### src/rtl/reg_alu_datapath.sv
// Register-file-plus-ALU slice of the 16-bit multicycle datapath: sixteen
// general registers, operand latches A/B/C and a combinational ALU with zero flag.
module reg_alu_datapath (
   input  logic        CLK,
   input  logic        Reset,
   input  logic        RegWrite,
   input  logic [3:0]  Read1,
   input  logic [3:0]  Read2,
   input  logic [3:0]  WriteReg,
   input  logic [15:0] WriteData,
   input  logic        Write,
   input  logic [1:0]  ALUsrcA,
   input  logic [1:0]  ALUsrcB,
   input  logic [3:0]  ALUct1,
   input  logic        Flip,
   output logic [15:0] OA,
   output logic [15:0] OB,
   output logic [15:0] OC,
   output logic [15:0] ALUOut,
   output logic        Zero
);

   localparam logic [3:0] OP_AND = 4'd0;
   localparam logic [3:0] OP_OR  = 4'd1;
   localparam logic [3:0] OP_ADD = 4'd2;
   localparam logic [3:0] OP_XOR = 4'd3;
   localparam logic [3:0] OP_SLL = 4'd4;
   localparam logic [3:0] OP_SRL = 4'd5;
   localparam logic [3:0] OP_SUB = 4'd6;
   localparam logic [3:0] OP_SLT = 4'd7;
   localparam logic [3:0] OP_NOR = 4'd12;

   logic [15:0] r_regs [16];
   logic [15:0] r_a;
   logic [15:0] r_b;
   logic [15:0] r_c;

   logic [15:0] w_data1;
   logic [15:0] w_data2;
   logic [15:0] w_data3;
   logic [15:0] w_x;
   logic [15:0] w_y;
   logic [15:0] w_left;
   logic [15:0] w_right;
   logic [15:0] w_result;

   // reg[0] is forced to read zero regardless of storage contents.
   assign w_data1 = (Read1    == 4'd0) ? 16'h0000 : r_regs[Read1];
   assign w_data2 = (Read2    == 4'd0) ? 16'h0000 : r_regs[Read2];
   assign w_data3 = (WriteReg == 4'd0) ? 16'h0000 : r_regs[WriteReg];

   // Latches sample the pre-edge register contents, so a same-edge write
   // to the addressed register becomes visible only on a later load.
   always_ff @(posedge CLK) begin
      if (Reset) begin
         for (int i = 0; i < 16; i++) begin
            r_regs[i] <= 16'h0000;
         end
         r_a <= 16'h0000;
         r_b <= 16'h0000;
         r_c <= 16'h0000;
      end else begin
         if (RegWrite && (WriteReg != 4'd0)) begin
            r_regs[WriteReg] <= WriteData;
         end
         if (Write) begin
            r_a <= w_data1;
            r_b <= w_data2;
            r_c <= w_data3;
         end
      end
   end

   always_comb begin
      w_x = r_a;
      unique case (ALUsrcA)
         2'd0:    w_x = r_a;
         2'd1:    w_x = r_b;
         2'd2:    w_x = r_c;
         default: w_x = 16'h0001;
      endcase
   end

   always_comb begin
      w_y = r_a;
      unique case (ALUsrcB)
         2'd0:    w_y = r_a;
         2'd1:    w_y = 16'h0001;
         2'd2:    w_y = r_c;
         default: w_y = 16'h0000;
      endcase
   end

   assign w_left  = Flip ? w_y : w_x;
   assign w_right = Flip ? w_x : w_y;

   always_comb begin
      w_result = 16'h0000;
      case (ALUct1)
         OP_AND:  w_result = w_left & w_right;
         OP_OR:   w_result = w_left | w_right;
         OP_ADD:  w_result = w_left + w_right;
         OP_XOR:  w_result = w_left ^ w_right;
         OP_SLL:  w_result = w_left << w_right[3:0];
         OP_SRL:  w_result = w_left >> w_right[3:0];
         OP_SUB:  w_result = w_left - w_right;
         OP_SLT:  w_result = ($signed(w_left) < $signed(w_right)) ? 16'h0001 : 16'h0000;
         OP_NOR:  w_result = ~(w_left | w_right);
         default: w_result = 16'h0000;
      endcase
   end

   assign OA     = r_a;
   assign OB     = r_b;
   assign OC     = r_c;
   assign ALUOut = w_result;
   assign Zero   = (w_result == 16'h0000);

endmodule

### config.mk
export PLATFORM = asap7
export DESIGN_NAME = reg_alu_datapath
export DESIGN_NICKNAME = d
export VERILOG_FILES = /design/src/rtl/reg_alu_datapath.sv
export SDC_FILE = /design/constraint.sdc
export NUM_CORES = 1
export LEC_CHECK = 0
export BUFFER_PORTS_ARGS = -buffer_cell BUFx4_ASAP7_75t_R
export CAP_MARGIN = 25
export CORE_MARGIN = 3
export CORE_UTILIZATION = 50
export CORNER = BC
export CTS_BUF_LIST = BUFx8_ASAP7_75t_R
export CTS_CLUSTER_DIAMETER = 8
export CTS_CLUSTER_SIZE = 12
export DETAILED_ROUTE_END_ITERATION = 7
export PLACE_DENSITY = 0.69
export REMOVE_ABC_BUFFERS = 1
export SLEW_MARGIN = 20
export SYNTH_ARGS = -nofsm -noshare
export SYNTH_HDL_FRONTEND = slang
export SYNTH_SLANG_ARGS = --single-unit
### constraint.sdc
# times in ps, capacitances in fF
create_clock -name CLK -period 481 [get_ports CLK]
set_input_delay 24.05 -clock CLK [delete_from_list [all_inputs] [get_ports CLK]]
set_output_delay 24.05 -clock CLK [all_outputs]
set_load 0.5 [all_outputs]
### asap7_excerpts/config.mk
# Excerpt of asap7/config.mk
# The design's config.mk overrides what is set with ?=.
export DONT_USE_CELLS          = *x1p*_ASAP7* *xp*_ASAP7*
export DONT_USE_CELLS          += SDF* ICG*
export IO_PLACER_H             ?= M4
export IO_PLACER_V             ?= M5
export PLACE_DENSITY ?= 0.60
export MIN_ROUTING_LAYER       ?= M2
export MIN_CLK_ROUTING_LAYER   ?= M4
export MAX_ROUTING_LAYER       ?= M7
### asap7_excerpts/tech.lef
# Excerpt of asap7/lef/asap7_tech_1x_201209.lef
LAYER M2
  TYPE ROUTING ;
  DIRECTION HORIZONTAL ;
  WIDTH 0.018 ;
  PITCH 0.045 0.036 ;
END M2
LAYER M3
  TYPE ROUTING ;
  DIRECTION VERTICAL ;
  PITCH 0.036 ;
  WIDTH 0.018 ;
END M3
LAYER M4
  TYPE ROUTING ;
  DIRECTION HORIZONTAL ;
  PITCH 0.048 ;
  WIDTH 0.024 ;
END M4
LAYER M5
  TYPE ROUTING ;
  DIRECTION VERTICAL ;
  PITCH 0.048 ;
  WIDTH 0.024 ;
END M5
LAYER M6
  TYPE ROUTING ;
  DIRECTION HORIZONTAL ;
  PITCH 0.064 ;
  WIDTH 0.032 ;
END M6
LAYER M7
  TYPE ROUTING ;
  DIRECTION VERTICAL ;
  PITCH 0.064 ;
  WIDTH 0.032 ;
  TYPE ROUTING ;
  DIRECTION VERTICAL ;
END M7
# Excerpt of asap7/lef/asap7sc7p5t_28_R_1x_220121a.lef
SITE asap7sc7p5t
  CLASS CORE ;
  SIZE 0.054 BY 0.270 ;
END asap7sc7p5t
### asap7_excerpts/setRC.tcl
# Excerpt of asap7/setRC.tcl
# Resistance in kohm and capacitance in fF, per um of wire. Final timing uses extracted values instead.
set_layer_rc -layer M2 -resistance 4.62311E-02 -capacitance 1.84542E-01
set_layer_rc -layer M3 -resistance 3.63251E-02 -capacitance 1.53955E-01
set_layer_rc -layer M4 -resistance 2.03083E-02 -capacitance 1.89434E-01
set_layer_rc -layer M5 -resistance 1.93005E-02 -capacitance 1.71593E-01
set_layer_rc -layer M6 -resistance 1.18619E-02 -capacitance 1.76146E-01
set_layer_rc -layer M7 -resistance 1.25311E-02 -capacitance 1.47030E-01
set_wire_rc -signal -resistance 3.23151E-02 -capacitance 1.73323E-01
set_wire_rc -clock -resistance 5.13971E-02 -capacitance 1.44549E-01
### asap7_excerpts/cells.lib
/* Parts of the Liberty data used for synthesis and timing (excerpt, values as in the source). It
   holds, for a selection of cell families, the type with the most total area after synthesis (run
   1). Some cells of the worst setup path after synthesis (run 1) are included. Some of that path's
   arcs have their delay table, in full. Where several tables fit an arc's edges, the slowest sets
   its delay; tables that set no delay on this path are left out. Further tables are examples, with
   their first few index points only. Units and nominal conditions, the same in each file, are given
   once. Everything else is left out. */
/* asap7/lib/NLDM/asap7sc7p5t_INVBUF_RVT_FF_nldm_220122.lib.gz */
library (asap7sc7p5t_INVBUF_RVT_FF_nldm_211120) {
  delay_model : table_lookup;
  capacitive_load_unit (1,ff);
  leakage_power_unit : "1pW";
  time_unit : "1ps";
  voltage_unit : "1V";
  input_threshold_pct_fall : 50;
  input_threshold_pct_rise : 50;
  nom_temperature : 0;
  nom_voltage : 0.77;
  output_threshold_pct_fall : 50;
  output_threshold_pct_rise : 50;
  slew_lower_threshold_pct_fall : 10;
  slew_lower_threshold_pct_rise : 10;
  slew_upper_threshold_pct_fall : 90;
  slew_upper_threshold_pct_rise : 90;
  operating_conditions (PVT_0P77V_0C) {
    process : 1;
    temperature : 0;
    voltage : 0.77;
  }
  cell (BUFx2_ASAP7_75t_R) {
    area : 0.0729;
    leakage_power () {
      value : 86.9786;
    }
    pin (Y) {
      direction : output;
      function : "A";
    }
    pin (A) {
      direction : input;
      capacitance : 0.577042;
    }
  }
}
/* asap7/lib/NLDM/asap7sc7p5t_OA_RVT_FF_nldm_211120.lib.gz */
library (asap7sc7p5t_OA_RVT_FF_nldm_211120) {
  lu_table_template (delay_template_7x7_x1) {
    variable_1 : input_net_transition;
    variable_2 : total_output_net_capacitance;
  }
  power_lut_template (power_template_7x7_x1) {
    variable_1 : input_transition_time;
    variable_2 : total_output_net_capacitance;
  }
  cell (OA211x2_ASAP7_75t_R) {
    area : 0.11664;
    leakage_power () {
      value : 109.87;
    }
    pin (Y) {
      direction : output;
      function : "(A1 * B * C) + (A2 * B * C)";
      internal_power () {
        related_pin : "C";
        when : "(!A1 * A2 * B)";
        rise_power (power_template_7x7_x1) {
          index_1 ("5, 10, 20");
          index_2 ("1.44, 2.88");
          values ( \
            "0.241871, 0.248194", \
            "0.239628, 0.245737", \
            "0.236844, 0.242005" \
          );
        }
      }
    }
    pin (A1) {
      direction : input;
      capacitance : 0.541166;
    }
    pin (A2) {
      direction : input;
      capacitance : 0.570419;
    }
    pin (B) {
      direction : input;
      capacitance : 0.437017;
    }
    pin (C) {
      direction : input;
      capacitance : 0.447261;
    }
  }
  cell (OA31x2_ASAP7_75t_R) {
    area : 0.2187;
    pin (Y) {
      direction : output;
      function : "(A1 * B1) + (A2 * B1) + (A3 * B1)";
      timing () {
        related_pin : "B1";
        timing_sense : positive_unate;
        timing_type : combinational;
        when : "(A1 * !A2 * !A3)";
        cell_rise (delay_template_7x7_x1) {
          index_1 ("5, 10, 20, 40, 80, 160, 320");
          index_2 ("1.44, 2.88, 5.76, 11.52, 23.04, 46.08, 92.16");
          values ( \
            "21.1732, 23.9734, 28.6372, 36.8677, 52.3754, 82.9106, 143.769", \
            "22.1889, 24.9724, 29.6398, 37.8646, 53.389, 83.9265, 144.787", \
            "24.14, 26.9231, 31.5697, 39.7999, 55.3091, 85.8417, 146.699", \
            "27.4913, 30.3226, 35.0214, 43.2671, 58.7556, 89.3199, 150.182", \
            "32.5145, 35.4363, 40.1835, 48.5092, 64.1381, 94.7902, 155.6", \
            "39.0744, 42.1558, 47.0761, 55.4697, 71.1011, 101.721, 162.938", \
            "46.1471, 49.5846, 54.809, 63.4567, 79.2549, 109.869, 170.836" \
          );
        }
      }
    }
    pin (A1) {
      direction : input;
      capacitance : 0.976859;
    }
    pin (A2) {
      direction : input;
      capacitance : 0.981166;
    }
    pin (A3) {
      direction : input;
      capacitance : 1.15869;
    }
    pin (B1) {
      direction : input;
      capacitance : 0.556164;
    }
  }
}
/* asap7/lib/NLDM/asap7sc7p5t_SIMPLE_RVT_FF_nldm_211120.lib.gz */
library (asap7sc7p5t_SIMPLE_RVT_FF_nldm_250407) {
  lu_table_template (delay_template_7x7) {
    variable_1 : input_net_transition;
    variable_2 : total_output_net_capacitance;
  }
  cell (NAND2x1_ASAP7_75t_R) {
    area : 0.08748;
    cell_leakage_power : 73.0228;
    leakage_power () {
      value : 73.0228;
    }
    pin (Y) {
      direction : output;
      function : "(!A) + (!B)";
    }
    pin (A) {
      direction : input;
      capacitance : 1.07898;
    }
    pin (B) {
      direction : input;
      capacitance : 1.08055;
    }
  }
  cell (OR3x1_ASAP7_75t_R) {
    area : 0.08748;
    cell_leakage_power : 72.8067;
    leakage_power () {
      value : 72.8067;
    }
    pin (Y) {
      direction : output;
      function : "(A) + (B) + (C)";
    }
    pin (A) {
      direction : input;
      capacitance : 0.653695;
    }
    pin (B) {
      direction : input;
      capacitance : 0.613187;
    }
    pin (C) {
      direction : input;
      capacitance : 0.646268;
    }
  }
  cell (OR3x2_ASAP7_75t_R) {
    area : 0.10206;
    pin (Y) {
      direction : output;
      function : "(A) + (B) + (C)";
      timing () {
        related_pin : "C";
        timing_sense : positive_unate;
        timing_type : combinational;
        cell_rise (delay_template_7x7) {
          index_1 ("5, 10, 20, 40, 80, 160, 320");
          index_2 ("1.44, 2.88, 5.76, 11.52, 23.04, 46.08, 92.16");
          values ( \
            "12.4808, 14.7455, 18.8078, 26.5541, 41.8368, 72.2796, 133.058", \
            "14.0568, 16.3105, 20.375, 28.1299, 43.4194, 73.851, 134.651", \
            "16.7961, 19.055, 23.1142, 30.8695, 46.1696, 76.6161, 137.422", \
            "20.5138, 22.815, 26.9135, 34.7136, 50.0207, 80.4651, 141.268", \
            "25.2452, 27.6359, 31.7748, 39.5395, 54.8704, 85.3567, 146.15", \
            "30.8056, 33.498, 37.6854, 45.4625, 60.7026, 91.1977, 152.028", \
            "36.8221, 39.8304, 44.447, 52.3758, 67.5624, 97.9485, 158.842" \
          );
        }
      }
    }
    pin (A) {
      direction : input;
      capacitance : 0.654571;
    }
    pin (B) {
      direction : input;
      capacitance : 0.613134;
    }
    pin (C) {
      direction : input;
      capacitance : 0.643408;
    }
  }
}
/* asap7/lib/NLDM/asap7sc7p5t_SEQ_RVT_FF_nldm_220123.lib */
library (asap7sc7p5t_SEQ_RVT_FF_nldm_220123) {
  power_lut_template (passive_power_template_7x1) {
    variable_1 : input_transition_time;
  }
  cell (DFFHQNx1_ASAP7_75t_R) {
    area : 0.2916;
    leakage_power () {
      value : 150.698;
    }
    pin (QN) {
      direction : output;
      function : "IQN";
    }
    pin (CLK) {
      direction : input;
      capacitance : 0.52201;
      internal_power () {
        when : "(!D * !QN)";
        fall_power (passive_power_template_7x1) {
          index_1 ("5, 10, 20");
          values ( \
            "0.729938, 0.724046, 0.718802" \
          );
        }
      }
    }
    pin (D) {
      direction : input;
      capacitance : 0.62135;
    }
    ff (IQN,IQNN) {
      clocked_on : "CLK";
      next_state : "!D";
    }
  }
}
* Word level (Yosys, flattened, before mapping)
Memories as Yosys holds them, arrays and structs flattened.
Cells that the tools add are included.
** Storage, ports and cells
- Memories kept :: 1
- Register bits after elaboration :: 48
- Logic and storage cells :: 52
- Memory bits (writable) :: 256
** Memories
- r_regs :: depth 16, width 16, rd ports 3, clocked after Yosys merged registers in 0, write ports 16, RTL line 33 : logic [15:0] r_regs [16];
** Operators by class
- Bitwise operators :: 4
- Reduce and logical (&&, ||, !) cells :: 10
- $lt $le $gt $ge :: 1
- Mux-type cells :: 17
- Eq/ne operators :: 12
- Shifts and indexed selects :: 2
- $add $sub $neg :: 2
** Operators with widths (count)
- $pmux W16 S9 :: 1
- $mux W16 :: 6
- $pmux W16 S3 :: 2
- $add A16 B16 Y16 :: 1
- $and A16 B16 Y16 :: 1
- $eq A4 B3 Y1 const B :: 4
- $logic_not A16 Y1 :: 1
- $logic_not A4 Y1 :: 4
- $lt A16 B16 Y1 :: 1
- $not A16 Y16 :: 1
- $or A16 B16 Y16 :: 1
- $reduce_or A16 Y1 :: 1
- $shl A16 B4 Y16 :: 1
- $shr A16 B4 Y16 :: 1
- $sub A16 B16 Y16 :: 1
- $xor A16 B16 Y16 :: 1
- $eq A4 B2 Y1 const B :: 2
- $mux W1 :: 7
- $eq A2 B1 Y1 const B :: 2
- $eq A2 B2 Y1 const B :: 2
- $eq A4 B1 Y1 const B :: 1
- $eq A4 B4 Y1 const B :: 1
- $logic_not A2 Y1 :: 2
- $mux W4 :: 1
- other kinds (2) :: 2

* Longest topological paths before layout
Gate-level depths: netlist (run 1).
- Word-level depth :: 7
- Depth in mapped cells :: 15
- Mapped depth without buffers :: 11

* Worst setup path after synthesis (run 1)
No wires, ideal clock.
- Kind :: input to output
- From :: input port ALUsrcB[0]
- To :: output port Zero
- Setup slack :: 137.8 ps
- Cell stages on the path :: 12
- Arrival :: 319.1 ps
- Path through :: BUFx2 > BUFx3 > AOI211x1 > OR3x2 > AND4x1 > AND5x1 > OA31x2 > OA31x2 > XNOR2x2 > OA221x2 > OA211x2 > AND3x2
** On the way
- Word-level cells in the longest chain between the ends :: 7
- Elaborated cells on any way between the ends :: 18
- Classes of those cells :: 2 x add/sub; 1 x order compare; 2 x eq/ne; 2 x shift; 5 x mux; 4 x bitwise; 2 x reduce/logical
** RTL lines
- start, declared :: RTL line 13 : input logic [1:0] ALUsrcB,
- $eq A2 B2 Y1 (tied with other cells) :: RTL line 86 : unique case (ALUsrcB)
- $pmux W16 S3 (*) :: RTL line 86
- $mux W16, on equally long branches :: RTL line 94, 95
- $lt A16 B16 Y1 / $or A16 B16 Y16 (equally long branches) :: RTL line 107, 101, 108
- $mux W1 / $not A16 Y16 (equally long branches) :: RTL line 107, 108
- $pmux W16 S9 (*) :: RTL line 99 : case (ALUct1)
- $logic_not A16 Y1 (*) :: RTL line 117 : assign Zero = (w_result == 16'h0000);
- end, declared :: RTL line 20 : output logic Zero
Every way passes the cells marked *; elsewhere a longest branch is shown, timed or not.

* Worst setup path in the final report (run 1)
- From :: register r_c[1] (netlist: OC[1])
- To :: output port Zero
** On the way
- Word-level cells in the longest chain between the ends :: 6
- Elaborated cells on any way between the ends :: 16
- Classes of those cells :: 2 x add/sub; 1 x order compare; 2 x shift; 6 x mux; 4 x bitwise; 1 x reduce/logical
** RTL lines
- start, declared :: RTL line 36 : logic [15:0] r_c;
- start signal, assigned :: RTL line 69 : r_c <= w_data3;
- $pmux W16 S3, on equally long branches :: RTL line 76, 86
- $mux W16, on equally long branches :: RTL line 94, 95
- $lt A16 B16 Y1 / $or A16 B16 Y16 (equally long branches) :: RTL line 107, 101, 108
- $mux W1 / $not A16 Y16 (equally long branches) :: RTL line 107, 108
- $pmux W16 S9 (*) :: RTL line 99
- $logic_not A16 Y1 (*) :: RTL line 117
Marks and branches as above.

* Cells and area after synthesis (run 1), for the excerpt's cell types
** Instances and area
- DFFHQNx1 :: count 288, area 83.981 µm²
- OA211x2 :: count 334, area 38.958 µm²
- NAND2x1 :: count 367, area 32.105 µm²
- OR3x1 :: count 317, area 27.731 µm²
- BUFx2 :: count 312, area 22.745 µm²
- OA31x2 :: count 24, area 5.249 µm²
- OR3x2 :: count 2, area 0.204 µm²
- other types (45) :: count 1782, area 175.660 µm²
- all cells :: count 3426, area 386.632 µm²

* Cell delays on the worst setup path before layout (run 1)
No wires, ideal clock.
** Start of the path
- Kind :: input to output
- Input arrival :: 24.0 ps
** Arcs
- BUFx2 :: pins A->Y, transitions fall->fall, input transition 0.0 ps, fanout 6, output load 4.74 fF, arc delay 16.4 ps, output arrival 40.5 ps
- BUFx3 :: pins A->Y, transitions fall->fall, input transition 14.8 ps, fanout 10, output load 10.43 fF, arc delay 23.5 ps, output arrival 64.0 ps
- AOI211x1 :: pins C->Y, transitions fall->rise, input transition 20.3 ps, fanout 8, output load 5.15 fF, arc delay 29.9 ps, output arrival 93.9 ps
- OR3x2 :: pins C->Y, transitions rise->rise, input transition 51.2 ps, fanout 6, output load 5.33 fF, arc delay 27.7 ps, output arrival 121.6 ps
- AND4x1 :: pins B->Y, transitions rise->rise, input transition 19.1 ps, fanout 4, output load 2.89 fF, arc delay 30.8 ps, output arrival 152.4 ps
- AND5x1 :: pins E->Y, transitions rise->rise, input transition 23.4 ps, fanout 1, output load 0.56 fF, arc delay 30.8 ps, output arrival 183.1 ps
- OA31x2 :: pins B1->Y, transitions rise->rise, input transition 11.4 ps, fanout 3, output load 2.68 fF, arc delay 24.9 ps, output arrival 208.0 ps
- OA31x2 :: pins A2->Y, transitions rise->rise, input transition 13.6 ps, fanout 1, output load 1.08 fF, arc delay 21.1 ps, output arrival 229.1 ps
- XNOR2x2 :: pins A->Y, transitions rise->fall, input transition 8.9 ps, fanout 1, output load 1.01 fF, arc delay 24.8 ps, output arrival 253.9 ps
- OA221x2 :: pins A2->Y, transitions fall->fall, input transition 7.5 ps, fanout 2, output load 1.11 fF, arc delay 26.7 ps, output arrival 280.6 ps
- OA211x2 :: pins B->Y, transitions fall->fall, input transition 9.2 ps, fanout 1, output load 0.63 fF, arc delay 25.3 ps, output arrival 305.9 ps
- AND3x2 :: pins C->Y, transitions fall->fall, input transition 9.2 ps, fanout 1, output load 0.50 fF, arc delay 13.2 ps, output arrival 319.1 ps
** At the end point
- Arrival :: 319.1 ps
- Required time :: 457.0 ps
- Setup slack :: 137.8 ps

==> parameters.txt, run 1 <==
Parameter                              Value

Status
  Outcome ... finished clean

Detailed routing
  Average detailed-routed wire length per instance ... between 3 and 4 µm
  Routed vias/inst ... 9.54
  DRC violations left ... 0
  Remaining antenna violation count ... 0
  Total routed wire length on the M2 layer ... between 3000 and 4000 µm
  Count of vias placed by the detailed router ... 34,100
  Iteration count of the initial detailed-routing pass ... 5
  M4 routed wirelength ... 1930 µm
  M3 layer wire length in the routed design ... 6060 µm
  Final wirelength ... 12,300 µm
  Starting DRT DRC Count ... about 1,100

Floorplan
  Starting density of the core ... 0.506
  Core ar. ... 764 µm²
  Height of the chip ... 33.8 µm
  I/O pin count ... between 100 and 150
  Floorplan die area ... 1140 µm²
  Die outline width ... approximately 34 µm
  Rows ... 102

Logic synthesis
  Ys flop type ... DFFHQNx1_ASAP7_75t_R
  Count of distinct cell types in the synthesized netlist ... 52
  Syn. warnings ... 1
  Number of register bits inferred by synthesis ... 288
  Post-synth top area share ... 0.217
  Cell type with the highest aggregate area in the netlist ... DFFHQNx1_ASAP7_75t_R
  Post-synthesis average cell area ... 0.113 µm²
  Post-synthesis instance total ... 3,426
  Area of the mapped netlist ... 387 µm²
  Biggest area contributors in the synthesized netlist ... DFFHQNx1_ASAP7_75t_R (22%), OA211x2_ASAP7_75t_R (10%), NAND2x1_ASAP7_75t_R (8.3%)
  Proportion of synthesized flip-flops having asynchronous set or reset ... 0
  Portion of the post-synthesis area used by sequential elements ... 0.217

Timing
  Post-route clock skew ... 3.62 ps
  Max Clk Rate ... 2.14 GHz
  Post-route clock period utilization ... 0.970
  Number of hold violations in the final report ... 0
  Setup total negative slack ... 0 ps
  Worst Max-Slew Pin Slew ... 223 ps
  Worst slew margin relative to its limit ... 0.303
  Unrepaired setup endpoints after global routing ... false
  Total count of max-transition violations in the final report ... 0
  Shortest clock period the worst path allows after layout ... 466 ps
  Number of setup violations in the final report ... 0

Final layout
  Antenna diode count ... 0
  Layout net count ... 3,363
  Non-Filler Cell Area, Final ... 393 µm²
  Area overhead of the layout relative to synthesis ... 1.62%
  Share of post-route cells with drive strength above 1 ... 0.326

CTS
  Clock latency on the worst-skew pair ... between 60 and 70 ps
  Number of clock sinks seen by CTS ... 288
  Clock-pin slew on the worst setup and hold paths ... 13 ps
  CTS buffer count ... 27
  Clock buffer depth ... 3
  TritonCTS clock tree ... built
  Number of levels the H-tree was split into ... 1
  CTS Root Cell ... BUFx8_ASAP7_75t_R

Power and ir drop
  Total power per unit cell area ... 6030 nW/µm²
  Leakage power of the design ... ~270 nW
  Worst ir drop on vdd ... 0.00265 V
  Design Power ... approximately 2.4 mW

Min path
  Worst Hold Depth ... 3
  Hold WC Path Type ... input port to register
  Endpoint of the worst hold path ... r_regs[15][14]
  Origin of the worst min-delay path ... WriteData[14]

Placement
  Final Wtd Congestion ... 0.641
  Detailed Place HPWL ... between 8000 and 9000 µm
  PortBufs ... 105
  Placed cell areas ... 385 µm²

Global route
  Total congestion overflow after global routing ... 0
  Number of global-route vias before repair ... 29,500
  Gr usage total ... 0.121
  Global-route wire length before repair ... ~18,000 µm
  Maximum number of pins on one net before global-route repair ... between 100 and 150

Worst setup path
  Reg2reg path depth ... 6
  Worst endpoint required time ... 457 ps
  R2r endpoint ... OB[11]
  Crit path launch type ... register
  Reg-to-reg setup timing slack ... 296 ps
  Data arrival time of the critical path ... 442 ps
  Critical path type ... register to output port
  Reg-to-reg startpoint ... r_regs[7][11]
  Worst Path Max Fanout ... 32
  Element type at the critical path end ... output port

Job
  Maximum Capacitance Violations ... 0
## layout by cell type, fill, tap and decap left out, types with 27 or more instances in the layout
| master | synthesis | final |
|---|---|---|
| AND2x2_ASAP7_75t_R | 93 | 93 |
| AOI211x1_ASAP7_75t_R | 40 | 40 |
| AO211x2_ASAP7_75t_R | 46 | 46 |
| AO32x1_ASAP7_75t_R | 102 | 102 |
| DFFHQNx1_ASAP7_75t_R | 288 | 288 |
| OA211x2_ASAP7_75t_R | 334 | 334 |
| AND3x1_ASAP7_75t_R | 150 | 150 |
| NOR2x1_ASAP7_75t_R | 127 | 127 |
| INVx1_ASAP7_75t_R | 353 | 350 |
| BUFx3_ASAP7_75t_R | 14 | 44 |
| BUFx8_ASAP7_75t_R | 0 | 27 |
| AO21x1_ASAP7_75t_R | 197 | 197 |
| AND4x1_ASAP7_75t_R | 29 | 29 |
| OA21x2_ASAP7_75t_R | 255 | 255 |
| AO221x1_ASAP7_75t_R | 51 | 51 |
| BUFx4_ASAP7_75t_R | 0 | 105 |
| BUFx2_ASAP7_75t_R | 312 | 39 |
| OR3x1_ASAP7_75t_R | 317 | 317 |
| NAND2x1_ASAP7_75t_R | 367 | 367 |
| OAI21x1_ASAP7_75t_R | 103 | 103 |
## worst max path at each step
stage,startpoint,end,slack [ps],depth (start not counted)
after global routing,OC[1],Zero,6,13
final,OC[1],Zero,15,13
after detailed placement,ALUsrcB[1],Zero,59,14
after global placement,ALUsrcB[1],Zero,64,14
after floorplan,Reset,r_regs[13][0],41,7
after CTS,OC[1],Zero,11,13
## through the flow
step,utilization,instances,hold WS (ps),worst slack (ps)
after floorplan,-,3091,20.4,40.9
after global placement,0.503,3507,46.3,63.7
after detailed placement,0.503,3507,46.4,59.2
after CTS,0.513,3573,0.108,11.0
after global routing,0.514,3576,0.511,6.37
final,0.514,3576,4.36,14.6
## worst max-delay path, cell delays in order, from the launching register on
cell and delay, ps:
DFFHQNx1_ASAP7_75t_R 43, AND2x2_ASAP7_75t_R 22, AO211x2_ASAP7_75t_R 27, AO22x1_ASAP7_75t_R 33, BUFx4f_ASAP7_75t_R 31, OR2x2_ASAP7_75t_R 26, OA33x2_ASAP7_75t_R 30, AO32x1_ASAP7_75t_R 25
OR4x1_ASAP7_75t_R 34, OR2x2_ASAP7_75t_R 21, AOI221x1_ASAP7_75t_R 14, OA211x2_ASAP7_75t_R 26, AND3x2_ASAP7_75t_R 20, BUFx4_ASAP7_75t_R 17
## final cells by class
cell class,instances,area (µm²)
clock buffers,27,4.72
flip-flops and latches,288,84.0
well taps,256,7.46
multi-input cells,2447,261
fillers,4038,372
inverters,356,15.8
repair buffers,202,19.7
## report_power, final
| group | total, mW | switching [mW] | internal (mW) |
|---|---|---|---|
| combinational | 0.843 | 0.466 | 0.377 |
| clock | 0.555 | 0.301 | 0.254 |
| sequential | 0.969 | 0.0312 | 0.938 |
| total | 2.37 | 0.799 | 1.57 |
## per-layer routing
layer / up-vias / share of wire / global-route usage
M4: 430 / 0.16 / 0.0368
M7: - / 0 / 0
M3: 3316 / 0.49 / 0.258
M5: 2 / 0.040 / 0.0294
M6: 0 / 0.00016 / 0
M2: 18200 / 0.31 / 0.260
M1: 12200 / - / -
## cell families after synthesis
group / Yosys count / share of synthesized area
and+or+nand+nor: 1154 / 0.267
AOI/OAI and AO/OA: 1264 / 0.398
xor gates and xnor gates: 15 / 0.00626
buffers and inverters: 691 / 0.107
DFF: 288 / 0.217
adders and majority gates: 14 / 0.00475
## synth_stat cells, types with 11 or more instances
library cell,count
OA211x2_ASAP7_75t_R,334
OA31x2_ASAP7_75t_R,24
AOI22x1_ASAP7_75t_R,17
OR4x1_ASAP7_75t_R,19
BUFx3_ASAP7_75t_R,14
AOI21x1_ASAP7_75t_R,13
NAND2x1_ASAP7_75t_R,367
OA21x2_ASAP7_75t_R,255
AND5x1_ASAP7_75t_R,11
AO211x2_ASAP7_75t_R,46
AO32x1_ASAP7_75t_R,102
AO221x1_ASAP7_75t_R,51
NOR2x1_ASAP7_75t_R,127
AO21x1_ASAP7_75t_R,197
OA22x2_ASAP7_75t_R,20
BUFx2_ASAP7_75t_R,312
XNOR2x2_ASAP7_75t_R,12
AND4x1_ASAP7_75t_R,29
MAJx2_ASAP7_75t_R,14
DFFHQNx1_ASAP7_75t_R,288
AND2x2_ASAP7_75t_R,93
OR2x2_ASAP7_75t_R,15
OAI21x1_ASAP7_75t_R,103
AOI211x1_ASAP7_75t_R,40
OR3x1_ASAP7_75t_R,317
AND3x1_ASAP7_75t_R,150
AO22x1_ASAP7_75t_R,18
INVx1_ASAP7_75t_R,353
## state kept, by name (all words and copies together), names as in the netlist
signal,count
r_regs,240
OA,16
OC,16
OB,16
## what timing repair did
item                                   in CTS  in global routing
gates resized for setup                     0                  2
setup buffers                               0                  0
hold buffers                               39                  0
setup endpoints to repair                   0                  1
endpoints found under the hold margin     240                  0
(Power assumes the default switching activity.)
==> inputs of run 2 (changes only) <==
--- a/config.mk
+++ b/config.mk
@@ -5,6 +5,7 @@
 export SDC_FILE = /design/constraint.sdc
 export NUM_CORES = 1
 export LEC_CHECK = 0
+export ABC_AREA = 1
 export BUFFER_PORTS_ARGS = -buffer_cell BUFx4_ASAP7_75t_R
 export CAP_MARGIN = 25
 export CORE_MARGIN = 3
@@ -15,6 +16,7 @@
 export CTS_CLUSTER_SIZE = 12
 export DETAILED_ROUTE_END_ITERATION = 7
 export PLACE_DENSITY = 0.69
+export RECOVER_POWER = 100
 export REMOVE_ABC_BUFFERS = 1
 export SLEW_MARGIN = 20
 export SYNTH_ARGS = -nofsm -noshare
==> run 2 against run 1 <==
  * First-iteration DRC count shrank 20%
  * Global-route usage grew 0.19 points
  * Largest cell class unchanged
  * Clock skew up 0.91 ps
  * Utilization up 0.67 points
  * Sequential share of layout area is 2.4 points higher
  * Critical path type unchanged
  * Flip-flop and latch count is the same
  * Setup slack improved by 11 ps
  * Maximum frequency rose by 2.3%
  * Non-clock buffer count shrank 11
  * Synthesized cell count shrank 12%
==> parameters.txt, run 2 <==
Parameter                              Value

Timing
  Worst slew margin relative to its limit ... 0.262 (was 0.303)
  Tightest hold margin ... 2.88 ps (was 4.36 ps)
  Number of hold violations in the final report ... 0 (unchanged)
  Post-route clock period utilization ... 0.948 (was 0.970)
  Worst Max-Slew Pin Slew ... 236 ps (was 223 ps)
  Final critical-path setup slack ... 25.2 ps (was 14.6 ps)
  Max Clk Rate ... 2.19 GHz (was 2.14 GHz)
  Unrepaired setup endpoints after global routing ... false (unchanged)
  Shortest clock period the worst path allows after layout ... 456 ps (was 466 ps)
  Number of setup violations in the final report ... 0 (unchanged)
  Total count of max-transition violations in the final report ... 0 (unchanged)
  Post-route clock skew ... 4.53 ps (was 3.62 ps)

Logic synthesis
  Leading cell types by count after synthesis ... INVx1_ASAP7_75t_R (396), DFFHQNx1_ASAP7_75t_R (288), NOR2x1_ASAP7_75t_R (284), AO32x1_ASAP7_75t_R (270), AO21x1_ASAP7_75t_R (235) (was NAND2x1_ASAP7_75t_R (367), INVx1_ASAP7_75t_R (353), OA211x2_ASAP7_75t_R (334), OR3x1_ASAP7_75t_R (317), BUFx2_ASAP7_75t_R (312))
  Syn. warnings ... 1 (unchanged)
  Ys flop type ... DFFHQNx1_ASAP7_75t_R (unchanged)
  Number of register bits inferred by synthesis ... 288 (unchanged)
  Cell type with the highest aggregate area in the netlist ... DFFHQNx1_ASAP7_75t_R (unchanged)
  Biggest area contributors in the synthesized netlist ... DFFHQNx1_ASAP7_75t_R (24%), AO32x1_ASAP7_75t_R (9.2%), NOR2x1_ASAP7_75t_R (7.2%) (was DFFHQNx1_ASAP7_75t_R (22%), OA211x2_ASAP7_75t_R (10%), NAND2x1_ASAP7_75t_R (8.3%))
  Post-synthesis average cell area ... 0.115 µm² (was 0.113 µm²)
  Post-synthesis instance total ... 3,000 (was 3,426)
  Count of distinct cell types in the synthesized netlist ... 36 (was 52)
  Area of the mapped netlist ... 344 µm² (was 387 µm²)
  Portion of the post-synthesis area used by sequential elements ... 0.244 (was 0.217)
  Post-synth top area share ... 0.244 (was 0.217)
  Proportion of synthesized flip-flops having asynchronous set or reset ... 0 (unchanged)
  Dominant cell by count in the synthesized netlist ... INVx1_ASAP7_75t_R (was NAND2x1_ASAP7_75t_R)

Final layout
  Most frequent cells in the layout ... INVx1_ASAP7_75t_R (396), DFFHQNx1_ASAP7_75t_R (288), NOR2x1_ASAP7_75t_R (284) (was NAND2x1_ASAP7_75t_R (367), INVx1_ASAP7_75t_R (350), OA211x2_ASAP7_75t_R (334))
  Number of flip-flops in the largest register ... 240 (unchanged)
  Share of post-route cells with drive strength above 1 ... 0.192 (was 0.326)
  Total area of multi-input combinational cells ... 221 µm² (was 261 µm²)
  Count of placed standard cells in the final layout, fillers left out ... 3,203 (was 3,576)
  Sequential cell area ... 84.0 µm² (unchanged)
  Leading cell type in the layout, fill and taps excluded ... INVx1_ASAP7_75t_R (was NAND2x1_ASAP7_75t_R)
  Layout net count ... 3,005 (was 3,363)
  Antenna diode count ... 0 (unchanged)
  Fillcell total ... 3,577 (was 4,038)
  Register with the highest flop count ... r_regs (unchanged)
  Area overhead of the layout relative to synthesis ... 2.83% (was 1.62%)
  Non-Filler Cell Area, Final ... 353 µm² (was 393 µm²)

CTS
  Clock-pin slew on the worst setup and hold paths ... 13 ps (about the same)
  Clock buffer depth ... 3 (unchanged)
  TritonCTS clock tree ... built (unchanged)
  CTS buffer count ... 27 (unchanged)
  CTS Root Cell ... BUFx8_ASAP7_75t_R (unchanged)
  Number of clock sinks seen by CTS ... 288 (unchanged)
  Number of levels the H-tree was split into ... 1 (unchanged)
  Post-CTS Resized ... 0 (unchanged)
  Clock latency on the worst-skew pair ... 66 ps (was 65 ps)
  Setup Fix Bufs, Post-CTS ... 0 (unchanged)

Global route
  Total congestion overflow after global routing ... 0 (unchanged)
  Gr usage total ... 0.123 (was 0.121)
  Global-route wire length before repair ... 16,000 µm (was 17,700 µm)
  Maximum number of pins on one net before global-route repair ... 85 (was 110)
  Number of global-route vias before repair ... 26,000 (was 29,500)

Detailed routing
  Average detailed-routed wire length per instance ... 3.51 µm (was 3.44 µm)
  Starting DRT DRC Count ... 851 (was 1,060)
  Final wirelength ... 11,200 µm (was 12,300 µm)
  DRC violations left ... 0 (unchanged)
  Count of vias placed by the detailed router ... 30,300 (was 34,100)
  Routed vias/inst ... 9.46 (was 9.54)
  Remaining antenna violation count ... 0 (unchanged)
  Iteration count of the initial detailed-routing pass ... 5 (unchanged)

Placement
  Cell Count Post-Placement ... 3,142 (was 3,507)
  Detailed Place HPWL ... 7710 µm (was 8190 µm)
  Worst Setup Slack post-DPL ... 54.8 ps (was 59.2 ps)
  Placed cell areas ... 347 µm² (was 385 µm²)
  Final Wtd Congestion ... 0.650 (was 0.641)
  PortBufs ... 105 (unchanged)

Worst setup path
  Worst endpoint required time ... 457 ps (about the same)
  Element type at the critical path end ... output port (unchanged)
  Worst Path Max Fanout ... 24 (was 32)
  Crit path launch type ... register (unchanged)
  Data arrival time of the critical path ... 432 ps (was 442 ps)
  Critical path type ... register to output port (unchanged)

Floorplan
  Floorplan die area ... 1040 µm² (was 1140 µm²)
  Rows ... 96 (was 102)
  Starting density of the core ... 0.506 (about the same)
  Height of the chip ... 32.2 µm (was 33.8 µm)
  Core ar. ... 679 µm² (was 764 µm²)
  I/O pin count ... 106 (unchanged)
  Die outline width ... 32.2 µm (was 33.8 µm)

Power and ir drop
  Leakage power of the design ... 219 nW (was 267 nW)
  Worst ir drop on vdd ... 0.00293 V (was 0.00265 V)
  Design Power ... 2.03 mW (was 2.37 mW)
  Total power per unit cell area ... 5730 nW/µm² (was 6030 nW/µm²)

Status
  Outcome ... finished clean (unchanged)

Min path
  Hold WC Path Type ... input port to register (unchanged)

Job
  Maximum Capacitance Violations ... 0 (unchanged)
run 2: changes by cell type after synthesis, moves of 43 or more:
cell and change:
OR3x1_ASAP7_75t_R -315, OA211x2_ASAP7_75t_R -300, AO32x1_ASAP7_75t_R +168, NOR2x1_ASAP7_75t_R +157, AND3x1_ASAP7_75t_R -137, AOI21x1_ASAP7_75t_R +135
NAND2x1_ASAP7_75t_R -133, AO22x1_ASAP7_75t_R +103, BUFx2_ASAP7_75t_R -81, OAI21x1_ASAP7_75t_R +77, OA21x2_ASAP7_75t_R -76, AO221x1_ASAP7_75t_R +67
AO211x2_ASAP7_75t_R -46, INVx1_ASAP7_75t_R +43
run 2: stage by stage:
| stage | TNS [ps] | util |
|---|---|---|
| 2_1_floorplan | -390 | - |
| 5_1_grt | 0 | 0.521 |
| 3_5_place_dp | 0 | 0.511 |
| 3_3_place_gp | 0 | 0.509 |
| 6_report | 0 | 0.521 |
| 4_1_cts | 0 | 0.522 |
run 2: power breakdown:
part           leakage (nW)  total (mW)  internal [mW]  switching (mW)
Clock                  4.11       0.554          0.254           0.301
Sequential             47.4       0.937          0.925          0.0123
Combinational           168       0.535          0.191           0.343
run 2: what timing repair did:
item                                   in CTS  in global routing
hold buffers                               34                  0
endpoints found under the hold margin     240                  0
setup endpoints to repair                   0                  0
run 2: worst max-delay path: stages, from the launching register on:
cell and delay, ps:
DFFHQNx1_ASAP7_75t_R 50, INVx1_ASAP7_75t_R 20, OAI21x1_ASAP7_75t_R 15, NOR2x1_ASAP7_75t_R 15
INVx1_ASAP7_75t_R 14, NAND2x1_ASAP7_75t_R 12, BUFx3_ASAP7_75t_R 30, NOR2x1_ASAP7_75t_R 35
NAND2x1_ASAP7_75t_R 22, NOR2x1_ASAP7_75t_R 18, NAND2x1_ASAP7_75t_R 15, NAND2x1_ASAP7_75t_R 10
AOI21x1_ASAP7_75t_R 11, NAND2x1_ASAP7_75t_R 12, NOR3x1_ASAP7_75t_R 13, NAND2x1_ASAP7_75t_R 9
NOR2x1_ASAP7_75t_R 9, NAND2x1_ASAP7_75t_R 10, NOR3x1_ASAP7_75t_R 10, BUFx4_ASAP7_75t_R 18
run 2: final cells by class:
cell class / instances / share of cell area
Timing Repair Buffer: 191 / 0.0500
Inverter: 416 / 0.0526
Tap cell: 241 / 0.0199
Multi-Input combinational cell: 2040 / 0.627
Clock buffer: 27 / 0.0134
Sequential cell: 288 / 0.238
run 2: final timing paths:
check	startpoint	to	slack, ps	depth (start not counted)
hold reg to reg	r_regs[5][15]	r_regs[5][15]	46	2
hold / removal	WriteData[3]	r_regs[5][3]	3	3
setup reg to reg	r_regs[14][12]	OB[12]	301	7
setup / recovery	OA[0]	Zero	25	19
run 2: metal layers:
layer / vias up / track usage / wire, µm
M1: 10600 / - / -
M2: 16300 / 0.258 / 3370
M3: 2917 / 0.262 / 5600
M4: 399 / 0.0369 / 1730
M5: 5 / 0.0375 / 549
M6: 0 / 0 / 3
M7: - / 0 / 0
run 2: cell families after synthesis:
kind of cell              Yosys count  synth area share
xor gates and xnor gates           14           0.00653
buffers and inverters             672             0.111
and+or+nand+nor                   704             0.197
AOI/OAI and AO/OA                1322             0.441
DFF                               288             0.244
==> inputs of run 3 (changes only) <==
--- a/config.mk
+++ b/config.mk
@@ -5,7 +5,6 @@
 export SDC_FILE = /design/constraint.sdc
 export NUM_CORES = 1
 export LEC_CHECK = 0
-export ABC_AREA = 1
 export BUFFER_PORTS_ARGS = -buffer_cell BUFx4_ASAP7_75t_R
 export CAP_MARGIN = 25
 export CORE_MARGIN = 3
@@ -16,9 +15,10 @@
 export CTS_CLUSTER_SIZE = 12
 export DETAILED_ROUTE_END_ITERATION = 7
 export PLACE_DENSITY = 0.69
-export RECOVER_POWER = 100
+export RECOVER_POWER = 50
 export REMOVE_ABC_BUFFERS = 1
 export SLEW_MARGIN = 20
 export SYNTH_ARGS = -nofsm -noshare
 export SYNTH_HDL_FRONTEND = slang
 export SYNTH_SLANG_ARGS = --single-unit
+export TNS_END_PERCENT = 1
==> run 3 against run 2 <==
  * Sequential power up 3.4%
  * Die area up 10%
  * Power up 17%
  * Sequential share of layout area down 2.4 points
  * Flip-flop and latch count unchanged
  * Cell count up 12%
  * Utilization down 0.70 points
  * Count of clock-buffer cells in the layout unchanged
  * Global-route usage down 0.19 points
  * Clock skew down 1.2 ps
  * Setup slack worse by 11 ps
  * Via count up 13%
  * Critical path type unchanged
  * Critical endpoint unchanged
  * Largest cell class unchanged
==> parameters.txt, run 3 (synthesized netlist as in run 1, its figures left out) <==
Parameter                              Value

CTS
  Setup Fix Bufs, Post-CTS ... 0 (unchanged)
  CTS Root Cell ... BUFx8_ASAP7_75t_R (unchanged)
  Clock latency on the worst-skew pair ... 65 ps (was 66 ps)
  Clock-pin slew on the worst setup and hold paths ... 13 ps (about the same)
  Clock buffer depth ... 3 (unchanged)
  CTS buffer count ... 27 (unchanged)
  Number of clock sinks seen by CTS ... 288 (unchanged)
  TritonCTS clock tree ... built (unchanged)
  Number of levels the H-tree was split into ... 1 (unchanged)

Detailed routing
  Routed vias/inst ... 9.60 (was 9.46)
  Final wirelength ... 12,300 µm (was 11,200 µm)
  DRC violations left ... 0 (unchanged)
  Iteration count of the initial detailed-routing pass ... 4 (was 5)
  Average detailed-routed wire length per instance ... 3.44 µm (was 3.51 µm)
  Starting DRT DRC Count ... 1,057 (was 851)
  Remaining antenna violation count ... 0 (unchanged)
  Count of vias placed by the detailed router ... 34,300 (was 30,300)

Power and ir drop
  Combinational cell fraction of total power ... 0.356 (was 0.264)
  Leakage power of the design ... 266 nW (was 219 nW)
  Power Internal ... 1.57 mW (was 1.37 mW)
  Net switching fraction of the power ... 0.338 (was 0.324)
  Total power per unit cell area ... 6040 nW/µm² (was 5730 nW/µm²)
  Design Power ... 2.37 mW (was 2.03 mW)
  Portion of total power attributed to the clock network ... 0.235 (was 0.274)
  Switching power total ... 801 µW (was 656 µW)
  Worst ir drop on vdd ... 0.00265 V (was 0.00293 V)
  Flop pwr share ... 0.409 (was 0.463)

Worst setup path
  Element type at the critical path end ... output port (unchanged)
  Reg-to-reg setup timing slack ... 298 ps (was 301 ps)
  Worst endpoint required time ... 457 ps (about the same)
  Critical path type ... register to output port (unchanged)
  Data arrival time of the critical path ... 443 ps (was 432 ps)
  Cells traversed along the worst timing path ... AND2x2, AO211x2, AO22x1, BUFx4f, OR2x2, OA33x2, AO32x1, OR4x1, OR2x2, AOI221x1, OA211x2, AND3x2, BUFx4 (was INVx1, OAI21x1, NOR2x1, INVx1, NAND2x1, BUFx3, NOR2x1, NAND2x1, NOR2x1, NAND2x1, NAND2x1, AOI21x1, NAND2x1, NOR3x1, NAND2x1, NOR2x1, NAND2x1, NOR3x1, BUFx4)
  Crit path launch type ... register (unchanged)
  Largest stage delay on the critical path ... 43 ps (was 50 ps)
  Worst path most repeated cell ... OR2x2_ASAP7_75t_R (was NAND2x1_ASAP7_75t_R)
  Worst Path Max Fanout ... 32 (was 24)
  Cell with the largest stage delay on the worst path ... DFFHQNx1_ASAP7_75t_R (unchanged)

Placement
  Cell Count Post-Placement ... 3,507 (was 3,142)
  PortBufs ... 105 (unchanged)
  Final Wtd Congestion ... 0.641 (was 0.650)
  Detailed Place HPWL ... 8190 µm (was 7710 µm)

Floorplan
  Die outline width ... 33.8 µm (was 32.2 µm)
  Core ar. ... 764 µm² (was 679 µm²)
  Rows ... 102 (was 96)
  I/O pin count ... 106 (unchanged)
  Height of the chip ... 33.8 µm (was 32.2 µm)
  Floorplan die area ... 1140 µm² (was 1040 µm²)
  Starting density of the core ... 0.506 (about the same)

Final layout
  Fillcell total ... 4,041 (was 3,577)
  Most frequent cells in the layout ... NAND2x1_ASAP7_75t_R (367), INVx1_ASAP7_75t_R (351), OA211x2_ASAP7_75t_R (334) (was INVx1_ASAP7_75t_R (396), DFFHQNx1_ASAP7_75t_R (288), NOR2x1_ASAP7_75t_R (284))
  Area overhead of the layout relative to synthesis ... 1.55% (was 2.83%)
  Share of post-route cells with drive strength above 1 ... 0.326 (was 0.192)
  Layout net count ... 3,363 (was 3,005)
  Register with the highest flop count ... r_regs (unchanged)
  Number of flip-flops in the largest register ... 240 (unchanged)
  Count of placed standard cells in the final layout, fillers left out ... 3,576 (was 3,203)
  Antenna diode count ... 0 (unchanged)
  Leading cell type in the layout, fill and taps excluded ... NAND2x1_ASAP7_75t_R (was INVx1_ASAP7_75t_R)

Timing
  Setup total negative slack ... 0 ps (unchanged)
  Number of hold violations in the final report ... 0 (unchanged)
  Number of setup violations in the final report ... 0 (unchanged)
  Post-route clock period utilization ... 0.971 (was 0.948)
  Post-route clock skew ... 3.34 ps (was 4.53 ps)
  Worst slew margin relative to its limit ... 0.185 (was 0.262)
  Total count of max-transition violations in the final report ... 0 (unchanged)
  Unrepaired setup endpoints after global routing ... false (unchanged)
  Shortest clock period the worst path allows after layout ... 467 ps (was 456 ps)
  Worst Max-Slew Pin Slew ... 261 ps (was 236 ps)
  Max Clk Rate ... 2.14 GHz (was 2.19 GHz)

Global route
  Global-route wire length before repair ... 17,700 µm (was 16,000 µm)
  Gr usage total ... 0.121 (was 0.123)
  Total congestion overflow after global routing ... 0 (unchanged)
  Maximum number of pins on one net before global-route repair ... 110 (was 85)
  Number of global-route vias before repair ... 29,500 (was 26,000)

Job
  Maximum Capacitance Violations ... 0 (unchanged)

Min path
  Hold WC Path Type ... input port to register (unchanged)

Status
  Outcome ... finished clean (unchanged)
run 3: stage by stage:
step | instance area, µm² | setup slack, ps | hold WS (ps) | utilization
6_report | 393 | 13.9 | 3.68 | 0.514
2_1_floorplan | 361 | 40.9 | 20.4 | -
4_1_cts | 392 | 11.0 | 0.108 | 0.513
3_5_place_dp | 385 | 59.2 | 46.4 | 0.503
5_1_grt | 393 | 6.37 | 0.511 | 0.514
3_3_place_gp | 385 | 63.7 | 46.3 | 0.503
run 3: final timing paths:
path / from / to / depth (start not counted)
worst min-delay path: WriteData[14] / r_regs[15][14] / 3
worst max register to register: r_regs[7][11] / OB[11] / 6
worst min register to register: r_regs[4][11] / r_regs[4][11] / 2
worst max-delay path: OC[1] / Zero / 13
run 3: per-layer routing:
| metal | routed length [µm] | up-vias | track usage |
|---|---|---|---|
| M4 | 1820 | 421 | 0.0368 |
| M2 | 3910 | 18500 | 0.260 |
| M5 | 469 | 6 | 0.0294 |
| M6 | 4 | 0 | 0 |
| M1 | - | 12200 | - |
| M7 | 0 | - | 0 |
| M3 | 6110 | 3204 | 0.258 |
run 3: area by class of cell:
cell class	count	area [µm²]	share of cell area
multi-input cells	2447	261	0.666
flip-flops and latches	288	84.0	0.214
repair buffers	202	19.4	0.0494
inverters	356	15.7	0.0401
well taps	256	7.46	0.0190
clock buffers	27	4.72	0.0120
run 3: critical path: cells and delay by family (launching register included):
| family | cells | cell delay [ps] |
|---|---|---|
| flops | 1 | 43 |
| simple gates | 5 | 121 |
| buf+inv | 2 | 50 |
| compound gates | 6 | 157 |
run 3: timing repair:
item                       in CTS  in global routing
resized for setup               0                  2
setup endpoints to repair       0                  1
hold buffers                   39                  0
hold endpoints to repair      240                  0
run 3: power by group through the flow:
stage                     Clock [mW]  Combinational (mW)  Sequential [mW]
after floorplan                    0               0.580            0.993
after global placement             0               0.810            0.997
after detailed placement           0               0.817            0.998
after CTS                      0.555               0.825            0.970
after global routing           0.582               0.865            0.970
final                          0.557               0.845            0.969
